File: src/rtl/ram_4x16_ctrl_if.sv
// Request/response bundle between a datapath initiator and the ram_4x16 controller.
// The controller takes the slave side; whoever issues reads/writes/clears takes the master side.
interface ram_4x16_ctrl_if #(
   parameter int ADDR_W = 2,
   parameter int DATA_W = 16
);
   logic              req_valid;
   logic              req_ready;
   logic              req_write;
   logic [ADDR_W-1:0] req_addr;
   logic [DATA_W-1:0] req_dados;
   logic              clear_req;
   logic              resp_valid;
   logic              resp_ready;
   logic [DATA_W-1:0] resp_dados;
   logic              busy;
   logic              clear_done;

   modport master (
      output req_valid, req_write, req_addr, req_dados, clear_req, resp_ready,
      input  req_ready, resp_valid, resp_dados, busy, clear_done
   );

   modport slave (
      input  req_valid, req_write, req_addr, req_dados, clear_req, resp_ready,
      output req_ready, resp_valid, resp_dados, busy, clear_done
   );
endinterface

File: src/rtl/ram_4x16_ctrl.sv
// Single-word read/write controller for the 4x16 RAM, plus an on-demand zeroing sweep.
// Every output is a register loaded from the next-state decode, so nothing glitches toward the RAM.
module ram_4x16_ctrl #(
   parameter int ADDR_W   = 2,
   parameter int DATA_W   = 16,
   parameter int READ_LAT = 1
) (
   input  logic              clk,
   input  logic              reset,
   ram_4x16_ctrl_if.slave    bus,
   output logic              mem_enable,
   output logic              mem_write_enable,
   output logic [ADDR_W-1:0] mem_addr,
   output logic [DATA_W-1:0] mem_dados_out,
   input  logic [DATA_W-1:0] mem_dados_in
);
   localparam int              LAT_W    = (READ_LAT > 1) ? $clog2(READ_LAT) : 1;
   localparam logic [LAT_W-1:0] LAT_LAST = LAT_W'(READ_LAT - 1);

   typedef enum logic [2:0] {S_IDLE, S_WRITE, S_READ, S_RESP, S_CLEAR} state_t;

   state_t            r_state, w_state_next;
   logic              r_req_ready, w_req_ready_next;
   logic              r_resp_valid, w_resp_valid_next;
   logic              r_busy, w_busy_next;
   logic              r_clear_done, w_clear_done_next;
   logic              r_mem_en, w_mem_en_next;
   logic              r_mem_we, w_mem_we_next;
   logic [ADDR_W-1:0] r_mem_addr, w_mem_addr_next;
   logic [DATA_W-1:0] r_mem_wdata, w_mem_wdata_next;
   logic [DATA_W-1:0] r_resp_dados, w_resp_dados_next;
   logic [LAT_W-1:0]  r_lat, w_lat_next;

   // The address register doubles as the sweep counter during CLEAR.
   always_comb begin
      w_state_next      = r_state;
      w_mem_addr_next   = r_mem_addr;
      w_mem_wdata_next  = '0;
      w_resp_dados_next = r_resp_dados;
      w_lat_next        = r_lat;
      w_clear_done_next = 1'b0;

      case (r_state)
         S_IDLE: begin
            if (bus.clear_req) begin
               w_state_next    = S_CLEAR;
               w_mem_addr_next = '0;
            end else if (bus.req_valid && r_req_ready) begin
               w_mem_addr_next = bus.req_addr;
               if (bus.req_write) begin
                  w_state_next     = S_WRITE;
                  w_mem_wdata_next = bus.req_dados;
               end else begin
                  w_state_next = S_READ;
                  w_lat_next   = '0;
               end
            end
         end
         S_WRITE: w_state_next = S_IDLE;
         S_READ: begin
            if (r_lat == LAT_LAST) begin
               w_resp_dados_next = mem_dados_in;
               w_state_next      = S_RESP;
            end else begin
               w_lat_next = r_lat + 1'b1;
            end
         end
         S_RESP: begin
            if (bus.resp_ready) w_state_next = S_IDLE;
         end
         S_CLEAR: begin
            if (r_mem_addr == '1) begin
               w_state_next      = S_IDLE;
               w_mem_addr_next   = '0;
               w_clear_done_next = 1'b1;
            end else begin
               w_mem_addr_next = r_mem_addr + 1'b1;
            end
         end
         default: w_state_next = S_IDLE;
      endcase

      w_req_ready_next  = (w_state_next == S_IDLE);
      w_busy_next       = (w_state_next != S_IDLE);
      w_resp_valid_next = (w_state_next == S_RESP);
      w_mem_en_next     = (w_state_next == S_WRITE) || (w_state_next == S_READ) ||
                          (w_state_next == S_CLEAR);
      w_mem_we_next     = (w_state_next == S_WRITE) || (w_state_next == S_CLEAR);
   end

   always_ff @(posedge clk or posedge reset) begin
      if (reset) begin
         r_state      <= S_IDLE;
         r_req_ready  <= 1'b0;
         r_resp_valid <= 1'b0;
         r_busy       <= 1'b0;
         r_clear_done <= 1'b0;
         r_mem_en     <= 1'b0;
         r_mem_we     <= 1'b0;
         r_mem_addr   <= '0;
         r_mem_wdata  <= '0;
         r_resp_dados <= '0;
         r_lat        <= '0;
      end else begin
         r_state      <= w_state_next;
         r_req_ready  <= w_req_ready_next;
         r_resp_valid <= w_resp_valid_next;
         r_busy       <= w_busy_next;
         r_clear_done <= w_clear_done_next;
         r_mem_en     <= w_mem_en_next;
         r_mem_we     <= w_mem_we_next;
         r_mem_addr   <= w_mem_addr_next;
         r_mem_wdata  <= w_mem_wdata_next;
         r_resp_dados <= w_resp_dados_next;
         r_lat        <= w_lat_next;
      end
   end

   assign bus.req_ready     = r_req_ready;
   assign bus.resp_valid    = r_resp_valid;
   assign bus.resp_dados    = r_resp_dados;
   assign bus.busy          = r_busy;
   assign bus.clear_done    = r_clear_done;
   assign mem_enable        = r_mem_en;
   assign mem_write_enable  = r_mem_we;
   assign mem_addr          = r_mem_addr;
   assign mem_dados_out     = r_mem_wdata;
endmodule

File: src/flat_wrapper.sv
// flat-port wrapper written by rule: the top's interface ports become plain ports
module ram_4x16_ctrl_flat 
#(
   parameter int ADDR_W   = 2,
   parameter int DATA_W   = 16,
   parameter int READ_LAT = 1
)
  (clk, reset, mem_enable, mem_write_enable, mem_addr, mem_dados_out, mem_dados_in, bus_req_valid, bus_req_write, bus_req_addr, bus_req_dados, bus_clear_req, bus_resp_ready, bus_req_ready, bus_resp_valid, bus_resp_dados, bus_busy, bus_clear_done);
  ram_4x16_ctrl_if #(.ADDR_W(ADDR_W), .DATA_W(DATA_W)) bus_i ();
  input  logic clk;
  input  logic reset;
  output logic mem_enable;
  output logic mem_write_enable;
  output logic [ADDR_W-1:0] mem_addr;
  output logic [DATA_W-1:0] mem_dados_out;
  input  logic [DATA_W-1:0] mem_dados_in;
  input wire logic [$bits(bus_i.req_valid)-1:0] bus_req_valid;
  input wire logic [$bits(bus_i.req_write)-1:0] bus_req_write;
  input wire logic [$bits(bus_i.req_addr)-1:0] bus_req_addr;
  input wire logic [$bits(bus_i.req_dados)-1:0] bus_req_dados;
  input wire logic [$bits(bus_i.clear_req)-1:0] bus_clear_req;
  input wire logic [$bits(bus_i.resp_ready)-1:0] bus_resp_ready;
  output wire logic [$bits(bus_i.req_ready)-1:0] bus_req_ready;
  output wire logic [$bits(bus_i.resp_valid)-1:0] bus_resp_valid;
  output wire logic [$bits(bus_i.resp_dados)-1:0] bus_resp_dados;
  output wire logic [$bits(bus_i.busy)-1:0] bus_busy;
  output wire logic [$bits(bus_i.clear_done)-1:0] bus_clear_done;
  assign bus_i.req_valid = bus_req_valid;
  assign bus_i.req_write = bus_req_write;
  assign bus_i.req_addr = bus_req_addr;
  assign bus_i.req_dados = bus_req_dados;
  assign bus_i.clear_req = bus_clear_req;
  assign bus_i.resp_ready = bus_resp_ready;
  assign bus_req_ready = bus_i.req_ready;
  assign bus_resp_valid = bus_i.resp_valid;
  assign bus_resp_dados = bus_i.resp_dados;
  assign bus_busy = bus_i.busy;
  assign bus_clear_done = bus_i.clear_done;
  ram_4x16_ctrl #(.ADDR_W(ADDR_W), .DATA_W(DATA_W), .READ_LAT(READ_LAT)) u_core (.clk(clk), .reset(reset), .bus(bus_i), .mem_enable(mem_enable), .mem_write_enable(mem_write_enable), .mem_addr(mem_addr), .mem_dados_out(mem_dados_out), .mem_dados_in(mem_dados_in));
endmodule
File: config.mk
export PLATFORM = ihp-sg13g2
export DESIGN_NAME = ram_4x16_ctrl_flat
export DESIGN_NICKNAME = d
export VERILOG_FILES = /design/src/rtl/ram_4x16_ctrl_if.sv /design/src/rtl/ram_4x16_ctrl.sv /design/src/flat_wrapper.sv
export SDC_FILE = /design/constraint.sdc
export NUM_CORES = 1
export LEC_CHECK = 0
export ABC_AREA = 1
export BUFFER_PORTS_ARGS = -buffer_cell sg13g2_buf_1
export CAP_MARGIN = 20
export CORE_UTILIZATION = 48
export DETAILED_ROUTE_END_ITERATION = 8
export PLACE_DENSITY = 0.88
export SYNTH_ARGS = -nofsm -noshare
export SYNTH_HDL_FRONTEND = slang
export SYNTH_SLANG_ARGS = --single-unit
File: constraint.sdc
create_clock -name clk -period 1.7 [get_ports clk]
set_clock_uncertainty 0.1 [all_clocks]
set_input_delay 0.34 -clock clk [delete_from_list [all_inputs] [get_ports clk]]
set_output_delay 0.34 -clock clk [all_outputs]
set_load 0.005 [all_outputs]
File: ihp-sg13g2_excerpts/config.mk
# Some lines of ihp-sg13g2/config.mk
# A value set with ?= is a default, which the design's own settings replace.
export DONT_USE_CELLS += \
sg13g2_lgcp_1 \
sg13g2_sighold \
sg13g2_slgcp_1 \
sg13g2_dfrbp_2
export MIN_ROUTING_LAYER    ?= Metal2
export MAX_ROUTING_LAYER    ?= Metal5
File: ihp-sg13g2_excerpts/tech.lef
# Some lines of ihp-sg13g2/lef/sg13g2_tech.lef
LAYER Metal1
  TYPE ROUTING ;
  DIRECTION HORIZONTAL ;
  PITCH 0.42 ;
  WIDTH 0.16 ;
END Metal1
LAYER Metal2
  TYPE ROUTING ;
  DIRECTION VERTICAL ;
  PITCH 0.48 ;
  WIDTH 0.20 ;
END Metal2
LAYER Metal3
  TYPE ROUTING ;
  DIRECTION HORIZONTAL ;
  PITCH 0.42 ;
  WIDTH 0.20 ;
END Metal3
LAYER Metal4
  TYPE ROUTING ;
  DIRECTION VERTICAL ;
  PITCH 0.48 ;
  WIDTH 0.20 ;
END Metal4
LAYER Metal5
  TYPE ROUTING ;
  DIRECTION HORIZONTAL ;
  PITCH 0.42 ;
  WIDTH 0.20 ;
END Metal5
# Some lines of ihp-sg13g2/lef/sg13g2_stdcell.lef
SITE CoreSite
  CLASS CORE ;
  SIZE 0.48 BY 3.78 ;
END CoreSite
File: ihp-sg13g2_excerpts/setRC.tcl
# Some lines of ihp-sg13g2/setRC.tcl
# kohm/um and pF/um, for estimates until the routed wires are extracted.
set_layer_rc -layer Metal2 -resistance 2.53519E-03 -capacitance 1.69121E-04
set_layer_rc -layer Metal3 -resistance 1.54329E-03 -capacitance 1.82832E-04
set_layer_rc -layer Metal4 -resistance 6.31424E-04 -capacitance 1.66454E-04
set_layer_rc -layer Metal5 -resistance 6.84051E-04 -capacitance 8.57431E-05
set_wire_rc -signal -resistance 2.07259E-03 -capacitance 1.73072E-04
set_wire_rc -clock -resistance 2.48603E-03 -capacitance 1.44812E-04
File: ihp-sg13g2_excerpts/cells.lib
/* An excerpt, not the whole library; the values are those that the flow read. Cells: for some kinds
   of gate, the type with the most instances after synthesis (run 1). It also covers part of the
   worst setup path after layout (run 1). Delay tables are given for some arcs of that path. Further
   tables are examples, with their first few index points only. Other cells, attributes and tables
   are omitted. */
/* ihp-sg13g2/lib/sg13g2_stdcell_typ_1p20V_25C.lib */
library (sg13g2_stdcell_typ_1p20V_25C) {
  delay_model : table_lookup;
  capacitive_load_unit (1,pf);
  leakage_power_unit : "1pW";
  time_unit : "1ns";
  voltage_unit : "1V";
  input_threshold_pct_fall : 50;
  input_threshold_pct_rise : 50;
  nom_temperature : 25;
  nom_voltage : 1.2;
  output_threshold_pct_fall : 50;
  output_threshold_pct_rise : 50;
  slew_lower_threshold_pct_fall : 20;
  slew_lower_threshold_pct_rise : 20;
  slew_upper_threshold_pct_fall : 80;
  slew_upper_threshold_pct_rise : 80;
  operating_conditions (sg13g2_stdcell_typ_1p20V_25C) {
    process : 1;
    temperature : 25;
    voltage : 1.2;
  }
  lu_table_template (TIMING_DELAY_7x7ds1) {
    variable_1 : input_net_transition;
    variable_2 : total_output_net_capacitance;
  }
  power_lut_template (passive_POWER_7x1ds1) {
    variable_1 : input_transition_time;
  }
  cell (sg13g2_dfrbpq_1) {
    area : 48.9888;
    cell_leakage_power : 510.516;
    pin (Q) {
      direction : "output";
      function : "IQ";
      timing () {
        related_pin : "CLK";
        timing_sense : non_unate;
        timing_type : rising_edge;
        cell_fall (TIMING_DELAY_7x7ds1) {
          index_1 ("0.0186, 0.0966, 0.174, 0.3294, 0.6408, 1.263, 2.5074");
          index_2 ("0.001, 0.0234, 0.039, 0.0648, 0.108, 0.18, 0.3");
          values ( \
            "0.154285, 0.209118, 0.243731, 0.300859, 0.396453, 0.555453, 0.820278", \
            "0.191894, 0.246853, 0.281603, 0.338701, 0.434144, 0.593605, 0.857955", \
            "0.217177, 0.272107, 0.306819, 0.363899, 0.459339, 0.618299, 0.883161", \
            "0.253708, 0.308658, 0.343414, 0.400468, 0.495945, 0.654813, 0.919667", \
            "0.304544, 0.359502, 0.394272, 0.451322, 0.546755, 0.705678, 0.97054", \
            "0.373717, 0.428682, 0.463415, 0.520528, 0.615938, 0.774976, 1.03977", \
            "0.460282, 0.51517, 0.549932, 0.607023, 0.702482, 0.861511, 1.12629" \
          );
        }
      }
    }
    pin (CLK) {
      direction : "input";
      capacitance : 0.00276968;
      internal_power () {
        rise_power (passive_POWER_7x1ds1) {
          index_1 ("0.0186, 0.0966, 0.174");
          values ( \
            "0.0110468, 0.0106605, 0.0106869" \
          );
        }
      }
    }
    pin (D) {
      direction : "input";
      capacitance : 0.00141962;
    }
    pin (RESET_B) {
      direction : "input";
      capacitance : 0.00508666;
    }
    ff (IQ,IQN) {
      clear : "RESET_B'";
      clocked_on : "CLK";
      next_state : "D";
    }
  }
  cell (sg13g2_inv_1) {
    area : 5.4432;
    cell_leakage_power : 63.0032;
    pin (Y) {
      direction : "output";
      function : "!(A)";
    }
    pin (A) {
      direction : "input";
      capacitance : 0.00286745;
    }
  }
  cell (sg13g2_mux2_1) {
    area : 18.144;
    cell_leakage_power : 246.339;
    pin (X) {
      direction : "output";
      function : "(!S*A0)+(S*A1)";
    }
    pin (A0) {
      direction : "input";
      capacitance : 0.00278055;
    }
    pin (A1) {
      direction : "input";
      capacitance : 0.00288461;
    }
    pin (S) {
      direction : "input";
      capacitance : 0.00505031;
    }
  }
  cell (sg13g2_nand2_1) {
    area : 7.2576;
    cell_leakage_power : 81.2456;
    pin (Y) {
      direction : "output";
      function : "!(A*B)";
    }
    pin (A) {
      direction : "input";
      capacitance : 0.00288593;
    }
    pin (B) {
      direction : "input";
      capacitance : 0.00297812;
    }
  }
  cell (sg13g2_nor2_2) {
    area : 10.8864;
    pin (Y) {
      direction : "output";
      function : "!(A+B)";
      timing () {
        related_pin : "A";
        timing_sense : negative_unate;
        timing_type : combinational;
        cell_rise (TIMING_DELAY_7x7ds1) {
          index_1 ("0.0186, 0.0966, 0.174, 0.3294, 0.6408, 1.263, 2.5074");
          index_2 ("0.001, 0.0234, 0.039, 0.0648, 0.108, 0.18, 0.3");
          values ( \
            "0.0393946, 0.106203, 0.15156, 0.226241, 0.351065, 0.55913, 0.905332", \
            "0.0627281, 0.136898, 0.183051, 0.258155, 0.383367, 0.591488, 0.938075", \
            "0.0745904, 0.16073, 0.209575, 0.286174, 0.411712, 0.620061, 0.966714", \
            "0.0886413, 0.198483, 0.254663, 0.338018, 0.468399, 0.678387, 1.02547", \
            "0.103554, 0.253653, 0.325128, 0.424193, 0.570256, 0.792368, 1.14477", \
            "0.12346, 0.326083, 0.422011, 0.551189, 0.728166, 0.984079, 1.36435", \
            "0.151259, 0.4223, 0.551574, 0.725507, 0.961217, 1.27751, 1.72753" \
          );
        }
      }
    }
    pin (A) {
      direction : "input";
      capacitance : 0.00580332;
    }
    pin (B) {
      direction : "input";
      capacitance : 0.00560432;
    }
  }
  cell (sg13g2_nor2b_1) {
    area : 9.072;
    cell_leakage_power : 130.258;
    pin (Y) {
      direction : "output";
      function : "!(A+!B_N)";
    }
    pin (A) {
      direction : "input";
      capacitance : 0.00292348;
    }
    pin (B_N) {
      direction : "input";
      capacitance : 0.00226593;
    }
  }
}
Cells and area after synthesis (run 1), for the excerpt's cell types
{"cell_type": "dfrbpq_1", "count": 43, "area_um2": 2106.5}
{"cell_type": "nand2_1", "count": 21, "area_um2": 152.4}
{"cell_type": "mux2_1", "count": 16, "area_um2": 290.3}
{"cell_type": "nor2b_1", "count": 11, "area_um2": 99.8}
{"cell_type": "inv_1", "count": 9, "area_um2": 49.0}
{"cell_type": "nor2_2", "count": 1, "area_um2": 10.9}
{"cell_type": "types not in the excerpt (11)", "count": 32, "area_um2": 348.4}
{"cell_type": "all cells", "count": 133, "area_um2": 3057.3}

Worst setup path after layout (run 1), arc by arc
Extracted parasitics: loads include the wires, and delays are computed at the effective capacitance, not at the whole load.
{"block": "layout_launch", "kind": "reg-to-reg", "launch_clock_arrival_ns": 0.2209}
{"cell_type": "dfrbpq_1", "arc": "CLK->Q", "edges": "rise->fall", "wire_delay_in_ns": 0.0000, "in_slew_ns": 0.0439, "output_load_pF": 0.0220, "arc_delay_ns": 0.2176}
{"cell_type": "nor2_2", "arc": "A->Y", "edges": "fall->rise", "wire_delay_in_ns": 0.0001, "in_slew_ns": 0.0749, "output_load_pF": 0.0144, "arc_delay_ns": 0.0995}
{"cell_type": "nand3_1", "arc": "A->Y", "edges": "rise->fall", "wire_delay_in_ns": 0.0001, "in_slew_ns": 0.0814, "output_load_pF": 0.0101, "arc_delay_ns": 0.1234}
{"cell_type": "inv_2", "arc": "A->Y", "edges": "fall->rise", "wire_delay_in_ns": 0.0001, "in_slew_ns": 0.1100, "output_load_pF": 0.0145, "arc_delay_ns": 0.0637}
{"cell_type": "nand2_2", "arc": "A->Y", "edges": "rise->fall", "wire_delay_in_ns": 0.0001, "in_slew_ns": 0.0508, "output_load_pF": 0.0200, "arc_delay_ns": 0.0816}
{"cell_type": "buf_2", "arc": "A->X", "edges": "fall->fall", "wire_delay_in_ns": 0.0002, "in_slew_ns": 0.0764, "output_load_pF": 0.0310, "arc_delay_ns": 0.1288}
{"cell_type": "buf_2", "arc": "A->X", "edges": "fall->fall", "wire_delay_in_ns": 0.0001, "in_slew_ns": 0.0601, "output_load_pF": 0.0504, "arc_delay_ns": 0.1464}
{"cell_type": "nor2b_2", "arc": "A->Y", "edges": "fall->rise", "wire_delay_in_ns": 0.0006, "in_slew_ns": 0.0863, "output_load_pF": 0.0046, "arc_delay_ns": 0.0603}
{"block": "layout_path_end", "t_arrival_ns": 1.1436, "t_required_ns": 1.6998, "path_slack_ns": 0.5562}

==> impl_results.md, run 1 <==
- Status: finished clean
- Max-fanout violation count: 0
- Seq pwr share: 64.8%
- GRT Util Overall: 6.27%
- Crit path required time: 1700 ps
- I/O pin cnt: 80
- Postcts setup bufs: 0
- Synthesized-area fraction occupied by and/or/nand/nor cells: 16.0%
- Area growth syn-to-layout: 25.2%
- Routed Metal2 length: 3030 um
- Int Power: 2.31 mW
- Residual DRC: 0
- Post-DP HPWL: 4590 um
- Area leader, netlist: dfrbpq_1
- Share of cells above drive strength 1: 10.2%
- Final GP Congestion: 0.561
- Via count: 1170
- Tcrit/Tclk final: 67.3%
- Post-Syn Area per Cell: 23.0 um^2
- Total grt overflow: 0
- Die Wd: 115 um
- Longest Clk Path Bufs: 2
- DRT iter0 DRCs: 50
- Via density per instance: 4.96
- FMAX: 0.874 GHz
- CP Max Fanout: 8
- Slew margin rel.: 91.2%
- Yosys reg bits: 43
- Final Hold Vio Count: 0
- Share of the synthesized area in the top cell type: 68.9%
- Hold Buf Count CTS: 0
- Slew at the pin closest to its max-slew limit: 221 ps
- Most frequent cells after synthesis: dfrbpq_1, nand2_1, mux2_1, nor2b_1
- Mux cell area share after synthesis: 9.50%
- Sw Pwr: 606 uW
- Top post-synthesis cells by area: dfrbpq_1, mux2_1, nand2_1
- Placeable core area: 5990 um^2
- Setup tns final: 0 ps
- Synth cell types: 17
- Count leader, synth: dfrbpq_1
- Synth warnings: 1
- Total length of routed wires: 5510 um
- DRT Pass-1 Iters: 4
- Clock power share: 14.2%
- Num CTS Buffers: 9
- Max cap viols: 0
- RSZ-0062 raised after global routing: no
- Leakage power: 156 nW
- CTS tree: done
- Netlist Area Pre-Place: 3060 um^2
- CTS resizes: 0
- Compound-Gate Fraction of Synth Area: 1.78%
- Crit path arrival time: 1140 ps
- Maximum vdd drop: 5.89 mV
- Xor and xnor area share after synthesis: 0%
- Comb pwr share: 21.0%
- Clock Pin Slew Worst Setup and Hold Paths: 40 ps
- Main synth FF type: dfrbpq_1
- Clk Latency, worst-skew pair: 220 ps
- Ant diodes: 0
- Type of the tightest min-delay check: input port to flip-flop
- Pin count of the biggest net entering global routing: 9
- Die Height: 115 um
- Number of setup violations in the final report: 0
- Post-synthesis sequential area ratio: 68.9%
- Tmin final: 1140 ps
- Power Density: 762 nW/um^2
- Largest family of logic cells by synthesized area: simple AND/OR/NAND/NOR gates
- Filler cell count: 304
- Highest routed layer: Metal4
- Sw frac: 20.8%
- Final Max Tran Viols: 0
- # Taps: 0
- Wirelength per Cell: 23.4 um
- Metal4 Routed Length: 76 um
- Layout Nets: 273
- Worst setup SP type: flip-flop
- Initial antenna violation count: 0
- Worst Setup End Kind: flip-flop
- PortBufs: 79
- # clock sinks: 43
- H-tree levels: 3
- Syn Nets: 173
- Vias in the first global route: 1284
- ANT nets after route: 0
- Setup CP Type: flip-flop to flip-flop
- Initial Utilization: 51.1%
- First-pass GRT wire length: 8510 um
- CTS Root Cell: buf_4
- Post-Syn Instances: 133
- Cell count after placement: 222
- Die ar.: 13200 um^2
- Metal3 WL: 2410 um
- Final non-filler cell total: 236
- Row cnt: 20
sequential cells by signal, summed over array words and instances (netlist names):
register                 cells
u_core.r_state               3
u_core.bus.resp_valid        1
u_core.mem_addr              2
u_core.mem_enable            1
u_core.bus.clear_done        1
u_core.mem_dados_out        16
u_core.bus.busy              1
u_core.mem_write_enable      1
u_core.bus.resp_dados       16
u_core.bus.req_ready         1
per-layer routing:
| layer | global-route usage [%] | vias up |
|---|---|---|
| Metal1 | - | 663 |
| Metal2 | 16.4 | 494 |
| Metal5 | 0 | - |
| Metal3 | 9.53 | 13 |
| Metal4 | 0 | 0 |
cell families after synthesis:
logic type / count (synthesis)
multiplexers: 16
flip-flops: 43
buffers and inverters: 13
AO/OA/AOI/OAI: 6
AND/OR/NAND/NOR: 55
worst max-delay path, cell delays in order (launching register included):
cell and delay [ps]:
dfrbpq_1 220, nor2_2 100, nand3_1 120, inv_2 60, nand2_2 80, buf_2 130
buf_2 150, nor2b_2 60
per-stage QoR:
stage | hold WS (ps) | util (%) | total power [mW] | area (um^2) | setup slack [ps]
floorplan | 197 | - | 2.27 | 3060 | 302
global placement | 207 | 61.3 | 2.50 | 3670 | 426
detailed placement | 211 | 61.3 | 2.53 | 3670 | 378
CTS | 150 | 63.9 | 2.95 | 3830 | 554
global route | 132 | 63.9 | 3.07 | 3830 | 435
finish | 162 | 63.9 | 2.91 | 3830 | 556
area by class of cell:
class | instances | area, um^2 | area share [%]
Clock buffer | 9 | 131 | 3.41
Multi-Input combinational cell | 77 | 833 | 21.8
Clock inverter | 5 | 27.2 | 0.711
Inverter | 10 | 56.2 | 1.47
Sequential cell | 43 | 2110 | 55.0
Timing Repair Buffer | 92 | 673 | 17.6
layout by cell type (no fill, tap or decap):
master,instances
a21oi_1,4
mux2_1,16
inv_2,1
nor3_1,2
nor2b_2,9
nor2_1,5
nand2_1,21
o21ai_1,2
nand3_1,3
buf_4,9
buf_1,89
buf_2,3
dfrbpq_1,43
nand2b_1,2
nand2_2,1
inv_1,14
nor2b_1,11
nor2_2,1
final timing paths:
kind	startpoint	endpoint	slack, ps	cells after the start
setup reg to reg	u_core.r_state[0]$_DFF_PP0_	u_core.mem_dados_out[9]$_DFF_PP0_	560	7
min in group asynchronous	reset	u_core.mem_dados_out[7]$_DFF_PP0_	310	2
hold reg to reg	u_core.bus.resp_dados[14]$_DFFE_PP0P_	u_core.bus.resp_dados[14]$_DFFE_PP0P_	220	1
setup / recovery	u_core.r_state[0]$_DFF_PP0_	u_core.mem_dados_out[9]$_DFF_PP0_	560	7
max in group asynchronous	reset	u_core.mem_write_enable$_DFF_PP0_	750	4
hold / removal	bus_req_dados[4]	u_core.mem_dados_out[4]$_DFF_PP0_	160	2
power groups by stage:
stage	logic, mW	clock network, mW	registers (mW)
floorplan	0.366	0	1.90
global placement	0.605	0	1.89
detailed placement	0.618	0	1.91
CTS	0.629	0.426	1.89
global route	0.694	0.460	1.91
finish	0.611	0.414	1.89
No activity file was read; power rests on OpenSTA's default activity.
==> run 2: changes to the inputs <==
--- a/config.mk
+++ b/config.mk
@@ -8,9 +8,9 @@
 export ABC_AREA = 1
 export BUFFER_PORTS_ARGS = -buffer_cell sg13g2_buf_1
 export CAP_MARGIN = 20
-export CORE_UTILIZATION = 48
+export CORE_UTILIZATION = 43
 export DETAILED_ROUTE_END_ITERATION = 8
-export PLACE_DENSITY = 0.88
+export PLACE_DENSITY = 0.84
 export SYNTH_ARGS = -nofsm -noshare
 export SYNTH_HDL_FRONTEND = slang
 export SYNTH_SLANG_ARGS = --single-unit
==> constraint.sdc (replaced) <==
create_clock -name clk -period 1.01 [get_ports clk]
set_clock_uncertainty 0.1 [all_clocks]
set_input_delay 0.202 -clock clk [delete_from_list [all_inputs] [get_ports clk]]
set_output_delay 0.202 -clock clk [all_outputs]
set_load 0.005 [all_outputs]
==> run 2 against run 1 <==
  * Worst setup slack got worse by 540 ps
  * Count of clock-buffer cells in the layout did not move
  * Sequential cell count did not move
  * Critical endpoint is now u_core.mem_dados_out[6]$_DFF_PP0_
  * Largest cell class unchanged
==> impl_results.md, run 2 (same netlist as run 1, synthesis figures left out) <==
- Status: finished clean
- Residual DRC: 0
- Metal4 Routed Length: 41 um
- Slew margin rel.: 91.9%
- Final non-filler cell total: 245
- Number of setup violations in the final report: 0
- Vias in the first global route: 1226
- Initial antenna violation count: 0
- Final Hold Vio Count: 0
- DRT iter0 DRCs: 43
- Crit path max-delay cell type: dfrbpq_2
- Area growth syn-to-layout: 30.3%
- Pre-CTS setup slack: 14.4 ps
- Row cnt: 21
- Crit path required time: 1010 ps
- Power Density: 1240 nW/um^2
- Placeable core area: 6670 um^2
- Share of cells above drive strength 1: 14.3%
- Ant diodes: 0
- Max cap viols: 0
- ANT nets after route: 0
- Crit path cell chain: nor2_2 > nand3_1 > inv_2 > nand2_2 > buf_8 > nor2b_2
- Total length of routed wires: 5690 um
- Pin count of the biggest net entering global routing: 9
- Hold path depth: 2
- Hold EP: u_core.mem_dados_out[5]$_DFF_PP0_
- FF-to-FF setup slack: 20 ps
- RSZ-0062 raised after global routing: yes
- Num CTS Buffers: 9
- CTS Root Cell: buf_4
- CP Max Fanout: 8
- Fin util: 59.8%
- RR Startpoint: u_core.r_state[1]$_DFF_PP0_
- Post-Place Cell Area: 3740 um^2
- # Taps: 0
- Via count: 1150
- PortBufs: 79
- Design area: 3980 um^2
- Max-fanout violation count: 0
- Hold WS: 22.2 ps
- FF-to-FF End: u_core.mem_dados_out[6]$_DFF_PP0_
- H-tree levels: 3
- Tcrit/Tclk final: 98.0%
- Slew at the pin closest to its max-slew limit: 204 ps
- Die Wd: 119 um
- Routed Metal2 length: 3110 um
- Die Height: 119 um
- Die ar.: 14200 um^2
- Longest Clk Path Bufs: 2
- Most common cell after layout, fill and taps aside: buf_1
- Worst setup SP type: flip-flop
- Via density per instance: 4.69
- Clock Pin Slew Worst Setup and Hold Paths: 40 ps
- Final Max Tran Viols: 0
- Filler cell count: 358
- Hold_sp: bus_req_dados[5]
- Final GP Congestion: 0.552
- Leading cell types in the layout, fill and taps excluded: buf_1, dfrbpq_1, nand2_1, mux2_1, inv_1
- WP buf/inv: 2
- I/O pin cnt: 80
- Leakage power: 188 nW
- Wirelength per Cell: 23.2 um
- Type of the tightest min-delay check: input port to flip-flop
- Length in cells of the worst reg-to-reg path: 6
- CTS tree: done
- Metal3 WL: 2530 um
- Clk Latency, worst-skew pair: 220 ps
- Tmin final: 990 ps
- FMAX: 1.01 GHz
- First-pass GRT wire length: 8400 um
- CP top delay family: simple AND/OR/NAND/NOR gates
- Crit-path max cell delay: 200 ps
- Setup CP Type: flip-flop to flip-flop
- Layout Nets: 282
- Maximum vdd drop: 12.0 mV
- Post-DP HPWL: 4720 um
- Total grt overflow: 0
- DRT Pass-1 Iters: 4
- GRT Util Overall: 5.67%
- Cell count after placement: 227
- # clock sinks: 43
- Crit path arrival time: 990 ps
- Final setup margin: 20.3 ps
- Initial Utilization: 45.9%
- Worst Setup End Kind: flip-flop
[run 2: cell types whose count changed in the layout (fill, tap and decap cells not counted)]
cell / change
buf_8: +3
buf_4: +3
buf_1: +2
nand2_2: +1
inv_2: +1
dfrbpq_2: +2
nand2_1: -1
inv_1: -1
nor2b_1: -1
nor2b_2: +1
dlygate4sd3_1: +1
dfrbpq_1: -2
[run 2: timing repair]
action / in CTS / in global routing
hold buffers: 0 / 1
gates resized for setup: 0 / 9
endpoints found under the hold margin: 0 / 1
setup buffers: 0 / 3
endpoints found under the setup margin: 0 / 35
[run 2: final cells by class]
| type | count | area, um^2 | share of cell area, % |
|---|---|---|---|
| Clock buffer | 9 | 131 | 3.28 |
| Clock inverter | 5 | 27.2 | 0.683 |
| Inverter | 10 | 58.1 | 1.46 |
| Multi-Input combinational cell | 77 | 840 | 21.1 |
| Sequential cell | 43 | 2110 | 53.0 |
| Timing Repair Buffer | 101 | 818 | 20.5 |
[run 2: where the power goes]
part           internal, mW  switching [mW]
sequential             3.02           0.148
combinational         0.572           0.516
clock                 0.342           0.354
[run 2: how the worst max path moves through the flow]
stage                                     start                                   end  slack (ps)  cells past startpoint
floorplan           u_core.r_state[0]$_DFF_PP0_     u_core.mem_dados_out[0]$_DFF_PP0_          90                      6
global placement    u_core.r_state[1]$_DFF_PP0_  u_core.bus.resp_dados[5]$_DFFE_PP0P_          30                      5
detailed placement                bus_clear_req     u_core.mem_dados_out[6]$_DFF_PP0_          10                      7
CTS                 u_core.r_state[1]$_DFF_PP0_  u_core.bus.resp_dados[1]$_DFFE_PP0P_          20                      5
global route        u_core.r_state[1]$_DFF_PP0_     u_core.mem_dados_out[6]$_DFF_PP0_         -60                      6
finish              u_core.r_state[1]$_DFF_PP0_     u_core.mem_dados_out[6]$_DFF_PP0_          20                      6
[run 2: routing by layer]
| metal | global-route usage (%) | up-vias | share of wire, % |
|---|---|---|---|
| Metal1 | - | 680 | - |
| Metal2 | 14.5 | 462 | 55 |
| Metal3 | 8.84 | 8 | 45 |
| Metal4 | 0 | 0 | 0.72 |
| Metal5 | 0 | - | 0 |
[run 2: through the flow]
| step | TNS, ps | power [mW] |
|---|---|---|
| after detailed placement | 0 | 4.27 |
| after global placement | 0 | 4.23 |
| final | 0 | 4.96 |
| after global routing | -896 | 5.23 |
| after floorplan | 0 | 3.82 |
| after CTS | 0 | 4.98 |
==> run 3: changes to the inputs <==
--- a/config.mk
+++ b/config.mk
@@ -5,12 +5,12 @@
 export SDC_FILE = /design/constraint.sdc
 export NUM_CORES = 1
 export LEC_CHECK = 0
-export ABC_AREA = 1
 export BUFFER_PORTS_ARGS = -buffer_cell sg13g2_buf_1
 export CAP_MARGIN = 20
 export CORE_UTILIZATION = 43
 export DETAILED_ROUTE_END_ITERATION = 8
 export PLACE_DENSITY = 0.84
+export SLEW_MARGIN = 10
 export SYNTH_ARGS = -nofsm -noshare
 export SYNTH_HDL_FRONTEND = slang
 export SYNTH_SLANG_ARGS = --single-unit
==> run 3 against run 2 <==
  * The flow now finishes with violations (setup timing)
  * Maximum frequency down 2.5%
  * First-iteration DRC count up 7.0%
  * Non-clock buffer count down 3
  * Power down 5.4%
  * Worst setup slack worse by 25 ps
  * Register-to-register slack worse by 30 ps
  * Hold slack better by 1.6 ps
  * Clock power up 4.7%
  * Utilization down 1.1 points
  * Count of clock-buffer cells in the layout up 2
  * Critical path type unchanged
==> impl_results.md, run 3 <==
- Hold_sp: bus_req_dados[1]
- Initial antenna violation count: 0
- Sw frac: 18.9%
- Worst Setup End Kind: flip-flop
- Most frequent cells after synthesis: dfrbpq_1, and2_1, mux2_1, inv_1
- Int Power: 3.80 mW
- Post-Syn Instances: 113
- Power Density: 1220 nW/um^2
- Crit-path max cell delay: 240 ps
- Die Height: 118 um
- CP top delay family: simple AND/OR/NAND/NOR gates
- RSZ-0062 raised after global routing: yes
- Final non-filler cell total: 224
- Slew at the pin closest to its max-slew limit: 201 ps
- Pin count of the biggest net entering global routing: 9
- First-pass GRT wire length: 8520 um
- Leading cell types in the layout, fill and taps excluded: buf_1, dfrbpq_1, and2_1, mux2_1
- Tmin final: 1010 ps
- Hold Buf Count CTS: 0
- Synth cell types: 23
- Comb pwr share: 17.5%
- # clock sinks: 43
- GRT Util Overall: 5.74%
- Die Wd: 118 um
- I/O pin cnt: 80
- Netlist Area Pre-Place: 2980 um^2
- Post-DP HPWL: 4690 um
- WP buf/inv: 1
- RR Startpoint: u_core.r_state[1]$_DFF_PP0_
- Layout Nets: 259
- Vias in the first global route: 1173
- Crit path arrival time: 1020 ps
- CTS tree: done
- Synth warnings: 1
- Final Hold Vio Count: 0
- Residual DRC: 0
- Wirelength per Cell: 25.4 um
- Clock power share: 15.6%
- ANT nets after route: 0
- FMAX: 0.985 GHz
- Post-Place Cell Area: 3640 um^2
- CP startpoint: u_core.r_state[1]$_DFF_PP0_
- Maximum vdd drop: 6.49 mV
- Setup CP Type: flip-flop to flip-flop
- # Taps: 0
- Crit path required time: 1010 ps
- Post-synthesis sequential area ratio: 70.8%
- Clock Pin Slew Worst Setup and Hold Paths: 40 ps
- Final Max Tran Viols: 0
- Seq pwr share: 66.9%
- Max-fanout violation count: 0
- Die ar.: 14000 um^2
- Final GP Congestion: 0.486
- DRT Pass-1 Iters: 4
- Clk Latency, worst-skew pair: 220 ps
- Top post-synthesis cells by area: dfrbpq_1, mux2_1, and2_1
- Area growth syn-to-layout: 29.1%
- Count leader, synth: dfrbpq_1
- Status: finished, violations left
- Initial Utilization: 45.4%
- Cell count after placement: 208
- Via density per instance: 4.87
- Pre-CTS setup slack: -16.7 ps
- Worst setup SP type: flip-flop
- Leakage power: 189 nW
- DRT iter0 DRCs: 46
- Row cnt: 21
- Max cap viols: 0
- Failing checks: setup timing
- Via count: 1091
- Placeable core area: 6550 um^2
- Area leader, netlist: dfrbpq_1
- Slew margin rel.: 92.0%
- Sw Pwr: 888 uW
- Ant diodes: 0
- Most common cell after layout, fill and taps aside: buf_1
- Total grt overflow: 0
- Type of the tightest min-delay check: input port to flip-flop
- Num CTS Buffers: 9
- CP Max Fanout: 5
- H-tree levels: 3
- Tcrit/Tclk final: 100%
- Postcts setup bufs: 0
- Total length of routed wires: 5700 um
- Syn Nets: 153
- Share of the synthesized area in the top cell type: 70.8%
- Share of cells above drive strength 1: 12.1%
- FF-to-FF setup slack: -5 ps
- Number of setup violations in the final report: 3
- Crit path cell chain: nor4_2 > and4_2 > buf_2 > and2_1
- PortBufs: 79
- Design area: 3840 um^2
- Post-Syn Area per Cell: 26.3 um^2
- Yosys reg bits: 43
- Main synth FF type: dfrbpq_1
- Fin util: 58.6%
- CTS Root Cell: buf_4
- Longest Clk Path Bufs: 2
- Crit path max-delay cell type: and4_2
- Final setup margin: -4.77 ps
-- run 3: final timing paths --
path | end | depth (start not counted)
worst max-delay path | u_core.mem_dados_out[0]$_DFF_PP0_ | 4
worst min-delay path | u_core.mem_dados_out[1]$_DFF_PP0_ | 2
worst max register to register | u_core.mem_dados_out[0]$_DFF_PP0_ | 4
worst min register to register | u_core.bus.resp_dados[15]$_DFFE_PP0P_ | 1
max in group asynchronous | u_core.mem_dados_out[13]$_DFF_PP0_ | 3
min in group asynchronous | u_core.bus.resp_dados[9]$_DFFE_PP0P_ | 2
-- run 3: power by group through the flow --
stage                     clock (mW)  combinational (mW)  sequential (mW)
after floorplan                    0               0.390             3.16
after global placement             0               0.814             3.15
after detailed placement           0               0.828             3.17
after CTS                      0.750               0.843             3.14
after global routing           0.823               0.932             3.17
final                          0.729               0.823             3.14
-- run 3: final cells by class --
cell class	instances	area (um^2)
Clock buffer	11	145
Clock inverter	5	27.2
Fill cell	358	2710
Inverter	5	29.0
Multi-Input combinational cell	62	762
Sequential cell	43	2110
Timing Repair Buffer	98	769
-- run 3: cells by family (layout without fill, tap and decap cells) --
family / count (synthesis) / after routing / share of synthesized area (%)
AOI/OAI and AO/OA: 8 / 8 / 2.98
muxes: 16 / 16 / 9.75
and+or+nand+nor: 38 / 38 / 12.5
buffers and inverters: 8 / 119 / 4.02
DFF: 43 / 43 / 70.8
-- run 3: per-layer routing --
layer | wire (um) | vias up | track usage (%)
Metal5 | 0 | - | 0
Metal4 | 48 | 0 | 0
Metal3 | 2220 | 9 | 8.17
Metal2 | 3430 | 449 | 15.8
Metal1 | - | 633 | -
-- run 3: worst register-to-register path: stages (launching register included) --
cell      delay (ps)
dfrbpq_2         200
nor4_2           170
and4_2           240
buf_2            110
and2_1            90
-- run 3: repair_timing --
item / CTS / global route
cloned: 0 / 0
endpoints found under the hold margin: 0 / 0
pin swaps: 8 / 8
endpoints found under the setup margin: 3 / 35
resized for setup: 4 / 3
-- run 3: per-stage QoR --
stage	power (mW)	hold slack [ps]	setup TNS (ps)
5_1_grt	4.93	6.76	-1100
3_3_place_gp	3.96	209	0
4_1_cts	4.73	15.3	-32.2
2_1_floorplan	3.55	189	0
3_5_place_dp	3.99	209	-78.2
6_report	4.69	23.8	-13.1
